`config.mk`:
```
export PLATFORM = ihp-sg13g2
export DESIGN_NAME = computer_output_of_verifla
export DESIGN_NICKNAME = d
export VERILOG_FILES = /design/src/rtl/computer_output_of_verifla.sv
export SDC_FILE = /design/constraint.sdc
export NUM_CORES = 1
export LEC_CHECK = 0
export ABC_AREA = 0
export BUFFER_PORTS_ARGS = -buffer_cell sg13g2_buf_2
export CORE_MARGIN = 24
export CORE_UTILIZATION = 57
export CTS_CLUSTER_SIZE = 6
export DETAILED_ROUTE_END_ITERATION = 12
export PLACE_DENSITY = 0.82
export SLEW_MARGIN = 25
export SYNTH_ARGS = -nofsm -noshare
export SYNTH_HDL_FRONTEND = slang
export SYNTH_SLANG_ARGS = --single-unit
```
`constraint.sdc`:
```
create_clock -name clk -period 1.5 [get_ports clk]
set_input_delay 0 -clock clk [delete_from_list [all_inputs] [get_ports clk]]
set_output_delay 0 -clock clk [all_outputs]
set_load 0.05 [all_outputs]
```
`src/rtl/computer_output_of_verifla.sv`:
```
// Streams the capture memory to a UART one byte at a time, most-significant byte
// of each word first, followed by the 16-bit trigger address as a two-byte trailer.
module computer_output_of_verifla #(
    parameter int ADDR_BITS      = 8,
    parameter int MEM_WORD_BYTES = 2,
    parameter int MEM_LAST_ADDR  = 255
) (
    input  logic                          clk,
    input  logic                          reset,
    input  logic                          send_start,
    input  logic [ADDR_BITS-1:0]          trig_addr,
    output logic [ADDR_BITS-1:0]          mem_addr,
    input  logic [8*MEM_WORD_BYTES-1:0]   mem_data,
    output logic [7:0]                    xmit_dataH,
    output logic                          xmitH,
    input  logic                          xmit_doneH,
    output logic                          send_busy,
    output logic                          send_done
);

    localparam int DW = 8 * MEM_WORD_BYTES;
    localparam logic [ADDR_BITS-1:0] LAST_A    = ADDR_BITS'(MEM_LAST_ADDR);
    localparam logic [2:0]           LAST_BYTE = 3'(MEM_WORD_BYTES - 1);

    typedef enum logic [2:0] {
        IDLE      = 3'd0,
        READ      = 3'd1,
        LATCH     = 3'd2,
        LOAD      = 3'd3,
        WAIT_DONE = 3'd4,
        TRAILER   = 3'd5,
        FINISH    = 3'd6
    } state_t;

    state_t                 state_q, state_d;
    logic [ADDR_BITS-1:0]   waddr_q, waddr_d;
    logic [2:0]             byte_q, byte_d;
    logic [7:0]             xdata_q, xdata_d;
    logic                   xmith_q, xmith_d;
    logic                   busy_q, busy_d;
    logic                   done_q, done_d;
    logic                   trailer_q, trailer_d;
    logic                   trl_lo_q, trl_lo_d;
    logic [DW-1:0]          word_q, word_d;
    logic [ADDR_BITS-1:0]   trig_q, trig_d;
    logic [15:0]            trig16;

    // Byte idx counts from the most-significant end of the word.
    function automatic logic [7:0] byte_of(input logic [DW-1:0] w, input logic [2:0] idx);
        logic [7:0] r;
        r = '0;
        for (int i = 0; i < MEM_WORD_BYTES; i++) begin
            if (idx == 3'(MEM_WORD_BYTES - 1 - i)) r = w[8*i +: 8];
        end
        return r;
    endfunction

    assign trig16 = 16'(trig_q);

    always_comb begin
        state_d   = state_q;
        waddr_d   = waddr_q;
        byte_d    = byte_q;
        xdata_d   = xdata_q;
        xmith_d   = 1'b0;
        busy_d    = busy_q;
        done_d    = 1'b0;
        trailer_d = trailer_q;
        trl_lo_d  = trl_lo_q;
        word_d    = word_q;
        trig_d    = trig_q;
        case (state_q)
            IDLE: begin
                busy_d = 1'b0;
                if (send_start) begin
                    trig_d    = trig_addr;
                    waddr_d   = '0;
                    byte_d    = '0;
                    trailer_d = 1'b0;
                    trl_lo_d  = 1'b0;
                    busy_d    = 1'b1;
                    state_d   = READ;
                end
            end
            READ: state_d = LATCH;
            LATCH: begin
                word_d  = mem_data;
                xdata_d = byte_of(mem_data, byte_q);
                xmith_d = 1'b1;
                state_d = LOAD;
            end
            LOAD: state_d = WAIT_DONE;
            WAIT_DONE: begin
                if (xmit_doneH) begin
                    if (trailer_q) begin
                        if (!trl_lo_q) begin
                            trl_lo_d = 1'b1;
                            xdata_d  = trig16[7:0];
                            xmith_d  = 1'b1;
                            state_d  = LOAD;
                        end else begin
                            done_d  = 1'b1;
                            state_d = FINISH;
                        end
                    end else if (byte_q != LAST_BYTE) begin
                        byte_d  = byte_q + 3'd1;
                        xdata_d = byte_of(word_q, byte_q + 3'd1);
                        xmith_d = 1'b1;
                        state_d = LOAD;
                    end else if (waddr_q != LAST_A) begin
                        // Compare before incrementing so a full-range dump never wraps.
                        waddr_d = waddr_q + 1'b1;
                        byte_d  = '0;
                        state_d = READ;
                    end else begin
                        state_d = TRAILER;
                    end
                end
            end
            TRAILER: begin
                trailer_d = 1'b1;
                xdata_d   = trig16[15:8];
                xmith_d   = 1'b1;
                state_d   = LOAD;
            end
            FINISH: begin
                busy_d  = 1'b0;
                state_d = IDLE;
            end
            default: begin
                state_d   = IDLE;
                busy_d    = 1'b0;
                waddr_d   = '0;
                byte_d    = '0;
                trailer_d = 1'b0;
                trl_lo_d  = 1'b0;
            end
        endcase
    end

    always_ff @(posedge clk) begin
        if (reset) begin
            state_q   <= IDLE;
            waddr_q   <= '0;
            byte_q    <= '0;
            xdata_q   <= '0;
            xmith_q   <= 1'b0;
            busy_q    <= 1'b0;
            done_q    <= 1'b0;
            trailer_q <= 1'b0;
            trl_lo_q  <= 1'b0;
        end else begin
            state_q   <= state_d;
            waddr_q   <= waddr_d;
            byte_q    <= byte_d;
            xdata_q   <= xdata_d;
            xmith_q   <= xmith_d;
            busy_q    <= busy_d;
            done_q    <= done_d;
            trailer_q <= trailer_d;
            trl_lo_q  <= trl_lo_d;
        end
    end

    // Pure data holding registers; only loaded under FSM control.
    always_ff @(posedge clk) begin
        word_q <= word_d;
        trig_q <= trig_d;
    end

    assign mem_addr   = waddr_q;
    assign xmit_dataH = xdata_q;
    assign xmitH      = xmith_q;
    assign send_busy  = busy_q;
    assign send_done  = done_q;

endmodule

```
==> metrics.md, run 1 <==
| Metric | Value |
|---|---|
| Outcome | finished, final reports clean |
| Clock H-tree levels | 3 |
| Core Box Area | 0.00805 sq mm |
| Largest net degree at the start of global routing | 9 |
| DRC Markers | 0 |
| Die area | 0.0199 sq mm |
| Root Driver | buf_4 |
| Yosys warning total | 1 |
| Worst Path Max Fanout | 8 |
| Worst reg2reg path depth | 6 |
| Post-DP HPWL | between 7000 and 8000 um |
| Max VDD drop | 4450 uV |
| 1st-iter DRT viols | ~120 |
| RSZ-0062 raised after global routing | false |
| Clock latency on the worst-skew pair | 0.23 ns |
| Post-synthesis cell count | 286 |
| Final hold viol count | 0 |
| Hold_buf cts | 25 |
| Number of global-route vias before repair | 2502 |
| Top_reg_cell synth | dfrbpq_1 |
| Syn-to-layout area delta | 26.3% |
| Design area | 0.00623 sq mm |
| Cell types with the highest counts after synthesis | 51 x dfrbpq_1, 31 x nor2_1, 25 x a21oi_1, 25 x mux2_1, 25 x nor3_1 |
| Setup TNS | 0 ns |
| Die height | 141 um |
| Row cnt | 23 |
| Rel. slew slack | 88.0% |
| Clock sink count | a little over 50 |
| Total CTS buffers | 9 |
| Hold/Removal Path Class | input pin to register |
| Leading area contributor after synthesis | dfrbpq_1 |
| Starting Density | 61.2% |
| CTS tree | done |
| Drt via density | 5.64 |
| DRT Wirelength | 9690 um |
| Total number of vias | 2386 |
| Post CTS Setup Buffer Count | 0 |
| Syn avg cell area | 17.2 sq um |
| Synth area leaders | dfrbpq_1 51%, mux2_1 9.2%, a21oi_1 4.6% |
| Final Setup Violations | 0 |
| Nets | between 400 and 500 |
| Clock skew | between 0.003 and 0.004 ns |
| Max Cap Violations | 0 |
| Final period util | 84.9% |
| Arrival time worst endpoint | 1.39 ns |
| TAP cells | 0 |
| Dpl ws | between 0.2 and 0.3 ns |
| Post-CTS Resized | 0 |
| Data required, critical path | roughly 1.6 ns |
| Dpl cell area | 0.00566 sq mm |
| Max Freq | 785 MHz |
| Tightest hold margin | 0.0715 ns |
| Dpl cells | around 380 |
| Count leader, synth | dfrbpq_1 |
| Share of layout cells above drive strength 1 | roughly 14% |
| Synth cell types | 31 |
| Gr usage total | approximately 7.0% |
| Worst hold path depth | 4 |
| Non-Filler Instances | roughly 420 |
| Grt ovf | 0 |
| Final Max Slew Viols | 0 |
| Crit path time final | ~1.3 ns |
| Leakage | 151 nW |
| Critical Path End Type | register |
| Clk slew on worst S/H paths | 0.05 ns |
| I/O pin total | 47 |
| Seq cells post-synth | between 50 and 60 |
| Max-fanout violation count | 0 |
| Post-synth top area share | 50.7% |
| Initial antenna violation count | 0 |
| Seq/Total Area, Yosys | 50.7% |
| GP Congestion | ~0.5 |
| Worst setup path class | register to register |
| Die Wd | 141 um |
| Port Buffers | 46 |
| Cell Pwr Density | 540 mW/mm^2 |
| Netlist Area Pre-Place | 0.00493 sq mm |
| Slew @ Worst Pin | 0.300 ns |
| 1st-pass router iterations | 4 |
| Clock Path Buffers | 2 |
| WL/cell | 22.9 um |
| First-pass GRT wire length | between 15000 and 20000 um |
| Setup WS post-layout | 0.226 ns |
| ANT cells | 0 |
| Crit start category | register |
| DRT antenna net count | 0 |
==> critical path, stage by stage, from the launching register on <==
cell      delay [ns]
dfrbpq_1        0.25
nor2_2          0.12
buf_1           0.13
nand3_1         0.28
nor2_2          0.11
nand3_1         0.11
mux2_1          0.16
==> path summary, 6_finish.rpt <==
| kind | startpoint | slack, ns | endpoint |
|---|---|---|---|
| worst min-delay path | send_start | 0.07 | send_busy$_SDFFE_PP0N_ |
| worst max register to register | state_q[1]$_SDFFE_PP0P_ | 0.23 | byte_q[2]$_SDFFE_PP0P_ |
| worst max-delay path | state_q[1]$_SDFFE_PP0P_ | 0.23 | byte_q[2]$_SDFFE_PP0P_ |
| worst min register to register | trl_lo_q$_SDFFE_PP0P_ | 0.32 | trl_lo_q$_SDFFE_PP0P_ |
==> flip-flops by register name, summed over array words and instances (netlist names) <==
name and cells:
word_q 16, mem_addr 8, trig_q 8, xmit_dataH 8, byte_q 3, state_q 3, send_busy 1, send_done 1
trailer_q 1, trl_lo_q 1, xmitH 1
==> layer usage <==
| metal | part of all wire [%] | wire length [um] | vias up | global-route usage (%) |
|---|---|---|---|---|
| Metal3 | 48 | 4620 | 52 | 11.7 |
| Metal5 | 0.24 | 23 | - | 0 |
| Metal2 | 49 | 4740 | 1062 | 16.2 |
| Metal4 | 3.2 | 306 | 2 | 0.327 |
| Metal1 | - | - | 1270 | - |
==> placed cells by master, fill, tap and decap left out, types with 2 or more instances in the layout <==
master         instances
dfrbpq_1              51
tiehi                 51
buf_2                 46
nor2_1                31
mux2_1                25
a21oi_1               25
nor3_1                25
dlygate4sd3_1         25
nor2b_1               23
o21ai_1               21
buf_1                 17
inv_1                 12
nand2_1               11
a221oi_1              10
nand3_1                9
buf_4                  9
and2_1                 7
a21o_1                 3
and3_1                 3
nor2_2                 2
or2_1                  2
nand2b_1               2
a22oi_1                2
nor4_1                 2
nand4_1                2
nand3b_1               2
==> power breakdown <==
| part | switching (mW) | total (mW) | internal (mW) |
|---|---|---|---|
| logic | 0.222 | 0.507 | 0.285 |
| registers | 0.106 | 2.33 | 2.22 |
| clock network | 0.298 | 0.530 | 0.231 |
| total | 0.627 | 3.36 | 2.74 |
==> area by class of cell <==
cell class | count | area (sq um)
Tie cell | 51 | 370
Timing Repair Buffer | 88 | 949
Fill cell | 356 | 1830
Sequential cell | 51 | 2500
Clock inverter | 5 | 27.2
Multi-Input combinational cell | 212 | 2210
Clock buffer | 9 | 131
Inverter | 7 | 38.1
==> logic make-up after synthesis <==
| group | share of synthesized area (%) |
|---|---|
| AOI/OAI and AO/OA | 12.9 |
| buffers and inverters | 4.27 |
| DFF | 50.7 |
| muxes | 9.61 |
| other | 0.147 |
| and+or+nand+nor | 22.3 |
==> through the flow <==
stage | util [%] | power [mW]
after floorplan | - | 2.68
after global placement | 70.3 | 2.79
after detailed placement | 70.3 | 2.82
after CTS | 77.3 | 3.37
after global routing | 77.3 | 3.50
final | 77.3 | 3.36
(Power assumes the default switching activity.)
==> inputs of run 2 (changes only) <==
- CORE_UTILIZATION: 57 -> 51
- PLACE_DENSITY: 0.82 -> 0.77
- clock period: 1.5 -> 1.1 ns (I/O delays scaled with it)
==> run 2 against run 1 <==
Effect of this change: clock skew grew 0.0043 ns; sequential share of layout area shrank 2.4 points; first-iteration DRC count grew 79%; largest cell class unchanged; highest routed layer is now Metal4.
==> metrics.md, run 2 (synthesis results as in run 1) <==
| Metric | Value |
|---|---|
| Clock Path Buffers | 2 (unchanged) |
| Number of global-route vias before repair | 2595 (+3.7%) |
| ANT cells | 0 (unchanged) |
| Total number of vias | 2525 (+5.8%) |
| Final Max Slew Viols | 0 (unchanged) |
| Commonest non-fill, non-tap cell in the layout | buf_2 |
| Crit start category | register |
| Data required, critical path | 1.22 ns (-0.39 ns) |
| Hold/Removal Path Class | input pin to register |
| Cell Pwr Density | 704 mW/mm^2 (+30%) |
| DRT antenna net count | 0 (unchanged) |
| CP startpoint | byte_q[0]$_SDFFE_PP0P_ |
| Largest net degree at the start of global routing | 9 (unchanged) |
| Clock latency on the worst-skew pair | 0.24 ns (about the same) |
| Arrival time worst endpoint | 1.20 ns (-0.19 ns) |
| Dpl cells | 404 (+5.2%) |
| Wire length on Metal2 | 5710 um (+20%) |
| Share of layout cells above drive strength 1 | 24.1% (+9.7 points) |
| Leakage | 204 nW (+35%) |
| I/O pin total | 47 (unchanged) |
| Rel. slew slack | 90.5% (+2.4 points) |
| Syn-to-layout area delta | 35.4% |
| Nets | 477 (+6.5%) |
| Setup WS post-layout | 0.0232 ns (-0.203 ns) |
| CP dominant cell by count | nor3_2 |
| Row cnt | 25 (+8.7%) |
| Clk slew on worst S/H paths | 0.06 ns (about the same) |
| Total CTS buffers | 9 (unchanged) |
| Metal4 WL | 330 um (+7.8%) |
| Final Setup Violations | 0 (unchanged) |
| WL/cell | 23.7 um (+3.2%) |
| Gr usage total | 6.83% (-0.12 points) |
| Critical Path End Type | register |
| Design area | 0.00667 sq mm (+7.2%) |
| Worst hold start | send_start |
| Commonest cells after routing, fill and taps aside | 59 x buf_2, 51 x tiehi, 42 x dfrbpq_1 |
| Worst Path Buf+Inv | 2 (+1) |
| Number of flip-flops in the largest register | 16 (unchanged) |
| Worst setup path class | register to register |
| Metal3 WL | 4650 um (+0.71%) |
| Die height | 146 um (+3.8%) |
| Largest Register | word_q |
| 1st-pass router iterations | 4 (unchanged) |
| Die area | 0.0214 sq mm (+7.7%) |
| Die Wd | 146 um (+3.8%) |
| Dpl ws | -0.0716 ns (-0.345 ns) |
| Dpl cell area | 0.00587 sq mm (+3.8%) |
| DRT Wirelength | 10700 um (+10%) |
| Setup TNS | 0 ns (unchanged) |
| Fill count | 429 (+21%) |
| TAP cells | 0 (unchanged) |
| Max Cap Violations | 0 (unchanged) |
| CP peak stage delay | 0.24 ns (-0.04 ns) |
| Root Driver | buf_4 |
| CP top delay family | simple AND/OR/NAND/NOR gates |
| Grt ovf | 0 (unchanged) |
| 1st-iter DRT viols | 222 (+79%) |
| Final period util | 97.9% (+13 points) |
| Port Buffers | 46 (unchanged) |
| Clock H-tree levels | 3 (unchanged) |
| Worst r2r src | byte_q[0]$_SDFFE_PP0P_ |
| First-pass GRT wire length | 16500 um (+6.8%) |
| Cell Chain, Critical Path | buf_4 > nor3_2 > buf_2 > a221oi_1 > nor3_2 > nor3_2 > nor2_1 |
| Post-DP HPWL | 7960 um (+9.5%) |
| Outcome | finished, final reports clean |
| Non-Filler Instances | 452 (+6.9%) |
| GP Congestion | 0.498 (-1.3%) |
| CTS tree | done |
| RSZ-0062 raised after global routing | true |
| CP max-delay cell | a221oi_1 |
| Slew @ Worst Pin | 0.239 ns (-0.0612 ns) |
| Final hold viol count | 0 (unchanged) |
| DRC Markers | 0 (unchanged) |
| Crit path time final | 1.08 ns (-0.197 ns) |
| Clock skew | 0.00825 ns (+0.00432 ns) |
| Core Box Area | 0.00925 sq mm (+15%) |
| Drt via density | 5.59 (-0.96%) |
| Starting Density | 53.3% (-7.9 points) |
| Max VDD drop | 9990 uV (+120%) |
| Initial antenna violation count | 0 (unchanged) |
| Max-fanout violation count | 0 (unchanged) |
| Worst Path Max Fanout | 8 (unchanged) |
| Max Freq | 929 MHz (+18%) |
| Clock sink count | 51 (unchanged) |
## run 2: through the flow
step / hold slack [ns] / utilization (%) / total power [mW]
floorplan: 0.129 / - / 3.66
global placement: 0.187 / 63.5 / 3.86
detailed placement: 0.187 / 63.5 / 3.88
CTS: 0.0553 / 69.9 / 4.66
global route: 0.0546 / 72.1 / 4.89
finish: 0.0695 / 72.1 / 4.70
## run 2: worst paths after layout
check | end | cells after the start | slack (ns)
worst max-delay path | xmit_dataH[6]$_SDFFE_PP0P_ | 7 | 0.02
worst min-delay path | send_busy$_SDFFE_PP0N_ | 4 | 0.07
worst max register to register | xmit_dataH[6]$_SDFFE_PP0P_ | 7 | 0.02
worst min register to register | word_q[10]$_DFFE_PP_ | 1 | 0.32
## run 2: layer usage
layer	up-vias	global-route usage (%)	part of all wire, %
Metal5	-	0	0
Metal4	0	0	3.1
Metal1	1334	-	-
Metal2	1121	17.9	53
Metal3	70	10.3	44
## run 2: report_power, final
group          internal (mW)  switching [mW]
Combinational          0.430           0.338
Sequential              3.03           0.157
Clock                  0.316           0.427
Total                   3.78           0.922
## run 2: layout make-up
cell class / instances / area [sq um] / area share (%)
Sequential cell: 51 / 2510 / 37.7
Clock buffer: 9 / 131 / 1.96
Inverter: 7 / 38.1 / 0.571
Clock inverter: 5 / 27.2 / 0.408
Multi-Input combinational cell: 212 / 2340 / 35.0
Tie cell: 51 / 370 / 5.55
Timing Repair Buffer: 117 / 1250 / 18.8
## run 2: tightest hold or removal path, cell delays in order
cell	delay (ns)
buf_2	0.06
a22oi_1	0.07
o21ai_1	0.07
and2_1	0.08
## run 2: what timing repair did
action / in CTS / in global routing
hold buffers: 25 / 0
setup buffers: 3 / 6
setup endpoints to repair: 8 / 29
hold endpoints to repair: 28 / 0
pin swaps: 2 / 10
gates resized for setup: 3 / 31
==> inputs of run 3 (changes only) <==
--- a/config.mk
+++ b/config.mk
@@ -7,3 +7,3 @@
 export LEC_CHECK = 0
-export ABC_AREA = 0
+export ABC_AREA = 1
 export BUFFER_PORTS_ARGS = -buffer_cell sg13g2_buf_2
@@ -13,3 +13,3 @@
 export DETAILED_ROUTE_END_ITERATION = 12
-export PLACE_DENSITY = 0.77
+export PLACE_DENSITY = 0.78
 export SLEW_MARGIN = 25
==> constraint.sdc (replaced) <==
create_clock -name clk -period 1.1 [get_ports clk]
set_input_delay 0.33 -clock clk [delete_from_list [all_inputs] [get_ports clk]]
set_output_delay 0.33 -clock clk [all_outputs]
set_load 0.05 [all_outputs]
==> run 3 against run 2 <==
Effect of this change: the run now ends with negative setup slack unresolved; core utilization grew 3.2 points; setup slack worse by 0.059 ns; critical path depth increased by 1; non-clock buffer count rose by 9; clock-buffer cell count increased by 2; final cell count increased by 4.0%; design area down 2.3%; clock power up 1%; sequential share of layout area up 0.81 points; routed wire length shrank 4.6%; die area decreased by 3.2%; critical endpoint is now xmit_dataH[7]$_SDFFE_PP0P_; largest power group unchanged.
==> metrics.md, run 3 <==
| Metric | Value |
|---|---|
| Failing checks | negative setup slack |
| Max-fanout violation count | 0 (unchanged) |
| Seq cells post-synth | 51 (unchanged) |
| Util after Layout | 75.3% (+3.2 points) |
| Syn avg cell area | 16.3 sq um (-5.1%) |
| Cell types with the highest counts after synthesis | 51 x dfrbpq_1, 50 x nor2_1, 24 x a21oi_1, 24 x nand2_1, 21 x inv_1 |
| GP Congestion | 0.477 (-4.3%) |
| Crit path time final | 1.14 ns (+0.0585 ns) |
| Clock latency on the worst-skew pair | 0.24 ns (about the same) |
| Main combinational cell family by area after synthesis | simple AND/OR/NAND/NOR gates |
| Cell Pwr Density | 828 mW/mm^2 (+18%) |
| Outcome | finished, violations left |
| Row cnt | 24 (-4.0%) |
| Seq/Total Area, Yosys | 53.3% (+2.6 points) |
| DRC Markers | 0 (unchanged) |
| Tightest hold margin | 0.267 ns (+0.197 ns) |
| Yosys warning total | 1 (unchanged) |
| CTS tree | done |
| Leading area contributor after synthesis | dfrbpq_1 |
| Fill count | 405 (-5.6%) |
| Synth cell types | 26 (-16%) |
| Slew @ Worst Pin | 0.174 ns (-0.0650 ns) |
| Synth area leaders | dfrbpq_1 53%, mux2_1 7.7%, nor2_1 7.7% |
| Die Wd | 144 um (-1.6%) |
| Count leader, synth | dfrbpq_1 |
| Number of flip-flops in the largest register | 16 (unchanged) |
| DRT antenna net count | 0 (unchanged) |
| Largest Register | word_q |
| I/O pin total | 47 (unchanged) |
| Setup TNS | -0.211 ns (-0.211 ns) |
| Root Driver | buf_4 |
| Port Buffers | 46 (unchanged) |
| 1st-pass router iterations | 4 (unchanged) |
| Hold_buf cts | 0 (-100%) |
| Starting Density | 54.1% (+0.89 points) |
| Initial antenna violation count | 0 (unchanged) |
| Dpl ws | -0.102 ns (-0.0303 ns) |
| 1st-iter DRT viols | 221 (-0.45%) |
| Leakage | 174 nW (-15%) |
| Clk slew on worst S/H paths | 0.05 ns (about the same) |
| Worst Path Max Fanout | 8 (unchanged) |
| Post-synthesis compound-gate area fraction | 12.1% (-0.87 points) |
| Drt via density | 5.26 (-5.9%) |
| Data required, critical path | 1.21 ns (about the same) |
| Total number of vias | 2471 (-2.1%) |
| Final Power | 5.40 mW (+15%) |
| Post-DP HPWL | 7620 um (-4.3%) |
| Total CTS buffers | 9 (unchanged) |
| Top_reg_cell synth | dfrbpq_1 |
| Max VDD drop | 17100 uV (+71%) |
| Final hold viol count | 0 (unchanged) |
| Clock Path Buffers | 2 (unchanged) |
| Rel. slew slack | 93.1% (+2.6 points) |
| Clock skew | 0.00914 ns (+0.000885 ns) |
| Clock H-tree levels | 3 (unchanged) |
| Final Setup Violations | 15 (+15) |
| Simple-Gate Fraction of Synth Area | 21.7% (-0.69 points) |
| Grt ovf | 0 (unchanged) |
| Die area | 0.0207 sq mm (-3.2%) |
| Arrival time worst endpoint | 1.25 ns (+0.05 ns) |
| Core Box Area | 0.00867 sq mm (-6.4%) |
| Final Max Slew Viols | 0 (unchanged) |
| Final period util | 103% (+5.3 points) |
| Max Cap Violations | 0 (unchanged) |
| Max Freq | 881 MHz (-5.2%) |
| DRT Wirelength | 10200 um (-4.6%) |
| Netlist Area Pre-Place | 0.00469 sq mm (-4.8%) |
| Post-synth top area share | 53.3% (+2.6 points) |
| Commonest cells after routing, fill and taps aside | 60 x buf_1, 56 x buf_2, 51 x tiehi |
| Post-synthesis cell count | 287 (+0.35%) |
| First-pass GRT wire length | 15000 um (-9.0%) |
| Hold/Removal Path Class | input pin to register |
| Die height | 144 um (-1.6%) |
| Syn-to-layout area delta | 39.0% |
| WL/cell | 21.7 um (-8.3%) |
| ANT cells | 0 (unchanged) |
| Area of the multi-input gates | 0.00211 sq mm (-9.5%) |
| Xor/xnor share of the synthesized area | 0% (unchanged) |
| TAP cells | 0 (unchanged) |
| Setup WS post-layout | -0.0354 ns (-0.0585 ns) |
| Largest net degree at the start of global routing | 9 (unchanged) |
| Number of global-route vias before repair | 2444 (-5.8%) |
| Reg2reg setup slack | -0.04 ns (-0.06 ns) |
| Gr usage total | 6.63% (-0.19 points) |
| Commonest non-fill, non-tap cell in the layout | buf_1 |
| Worst setup path class | register to register |
| Share of layout cells above drive strength 1 | 29.6% (+5.5 points) |
| RSZ-0062 raised after global routing | true |
| Crit start category | register |
| Critical Path End Type | register |
| Clock sink count | 51 (unchanged) |
| Nets | 493 (+3.4%) |
| Mux share of post-synthesis cell area | 7.74% (-1.9 points) |
| Reg area | 0.00251 sq mm (-0.14%) |
==> run 3: cell count changes after synthesis, sizes merged, moves of 3 or more <==
cell / before / now
a21o: 3 / 0
a221oi: 10 / 0
a22oi: 2 / 17
and2: 7 / 2
and3: 3 / 0
buf: 15 / 9
inv: 7 / 25
mux2: 26 / 20
nand2: 11 / 29
nor2: 33 / 52
nor2b: 23 / 5
nor3: 26 / 18
o21ai: 21 / 18
==> run 3: final cells by class <==
class	instances	share of cell area, %
clock buffer	11	2.23
inverter	25	2.53
timing repair buffer	126	18.2
tie	51	5.68
clock inverter	5	0.417
sequential	51	38.5
multi-input combinational	201	32.4
==> run 3: report_power, final <==
part	total (mW)	switching (mW)	internal [mW]
Clock	0.754	0.418	0.336
Sequential	3.30	0.168	3.13
Combinational	1.35	0.695	0.656
==> run 3: path summary, 6_finish.rpt <==
path,from,end,depth (start not counted)
max,byte_q[2]$_SDFFE_PP0P_,xmit_dataH[7]$_SDFFE_PP0P_,8
max reg2reg,byte_q[2]$_SDFFE_PP0P_,xmit_dataH[7]$_SDFFE_PP0P_,8
min,trig_addr[6],trig_q[6]$_DFFE_PP_,3
min reg2reg,mem_addr[3]$_SDFFE_PP0P_,mem_addr[3]$_SDFFE_PP0P_,2
==> run 3: per-layer routing <==
metal / vias to the layer above / share of wire, % / global-route usage [%] / routed length [um]
Metal1: 1318 / - / - / -
Metal2: 1073 / 55 / 17.3 / 5630
Metal3: 80 / 41 / 9.98 / 4200
Metal4: 0 / 3.7 / 0.0913 / 373
Metal5: - / 0 / 0 / 0
==> run 3: critical path, cell delays in order (launching register included) <==
cell	delay, ns
dfrbpq_1	0.19
buf_1	0.10
inv_1	0.10
nor3_2	0.17
buf_8	0.13
a22oi_1	0.07
o21ai_1	0.13
nor3_2	0.08
nor2_2	0.06
==> run 3: kinds of logic after synthesis <==
logic type	Yosys count
buffers and inverters	34
multiplexers	20
AND/OR/NAND/NOR	122
AO/OA/AOI/OAI	59
flip-flops	51
other	1
==> run 3: timing repair <==
item	in CTS	in global routing
gates resized for setup	19	44
setup buffers	7	22
pin swaps	6	27
gates cloned	0	0
setup endpoints to repair	21	37
==> run 3: stage by stage <==
step,area (sq um),instances
4_1_cts,6150,450
2_1_floorplan,5080,337
3_5_place_dp,5840,427
6_report,6520,470
3_3_place_gp,5840,427
5_1_grt,6520,470
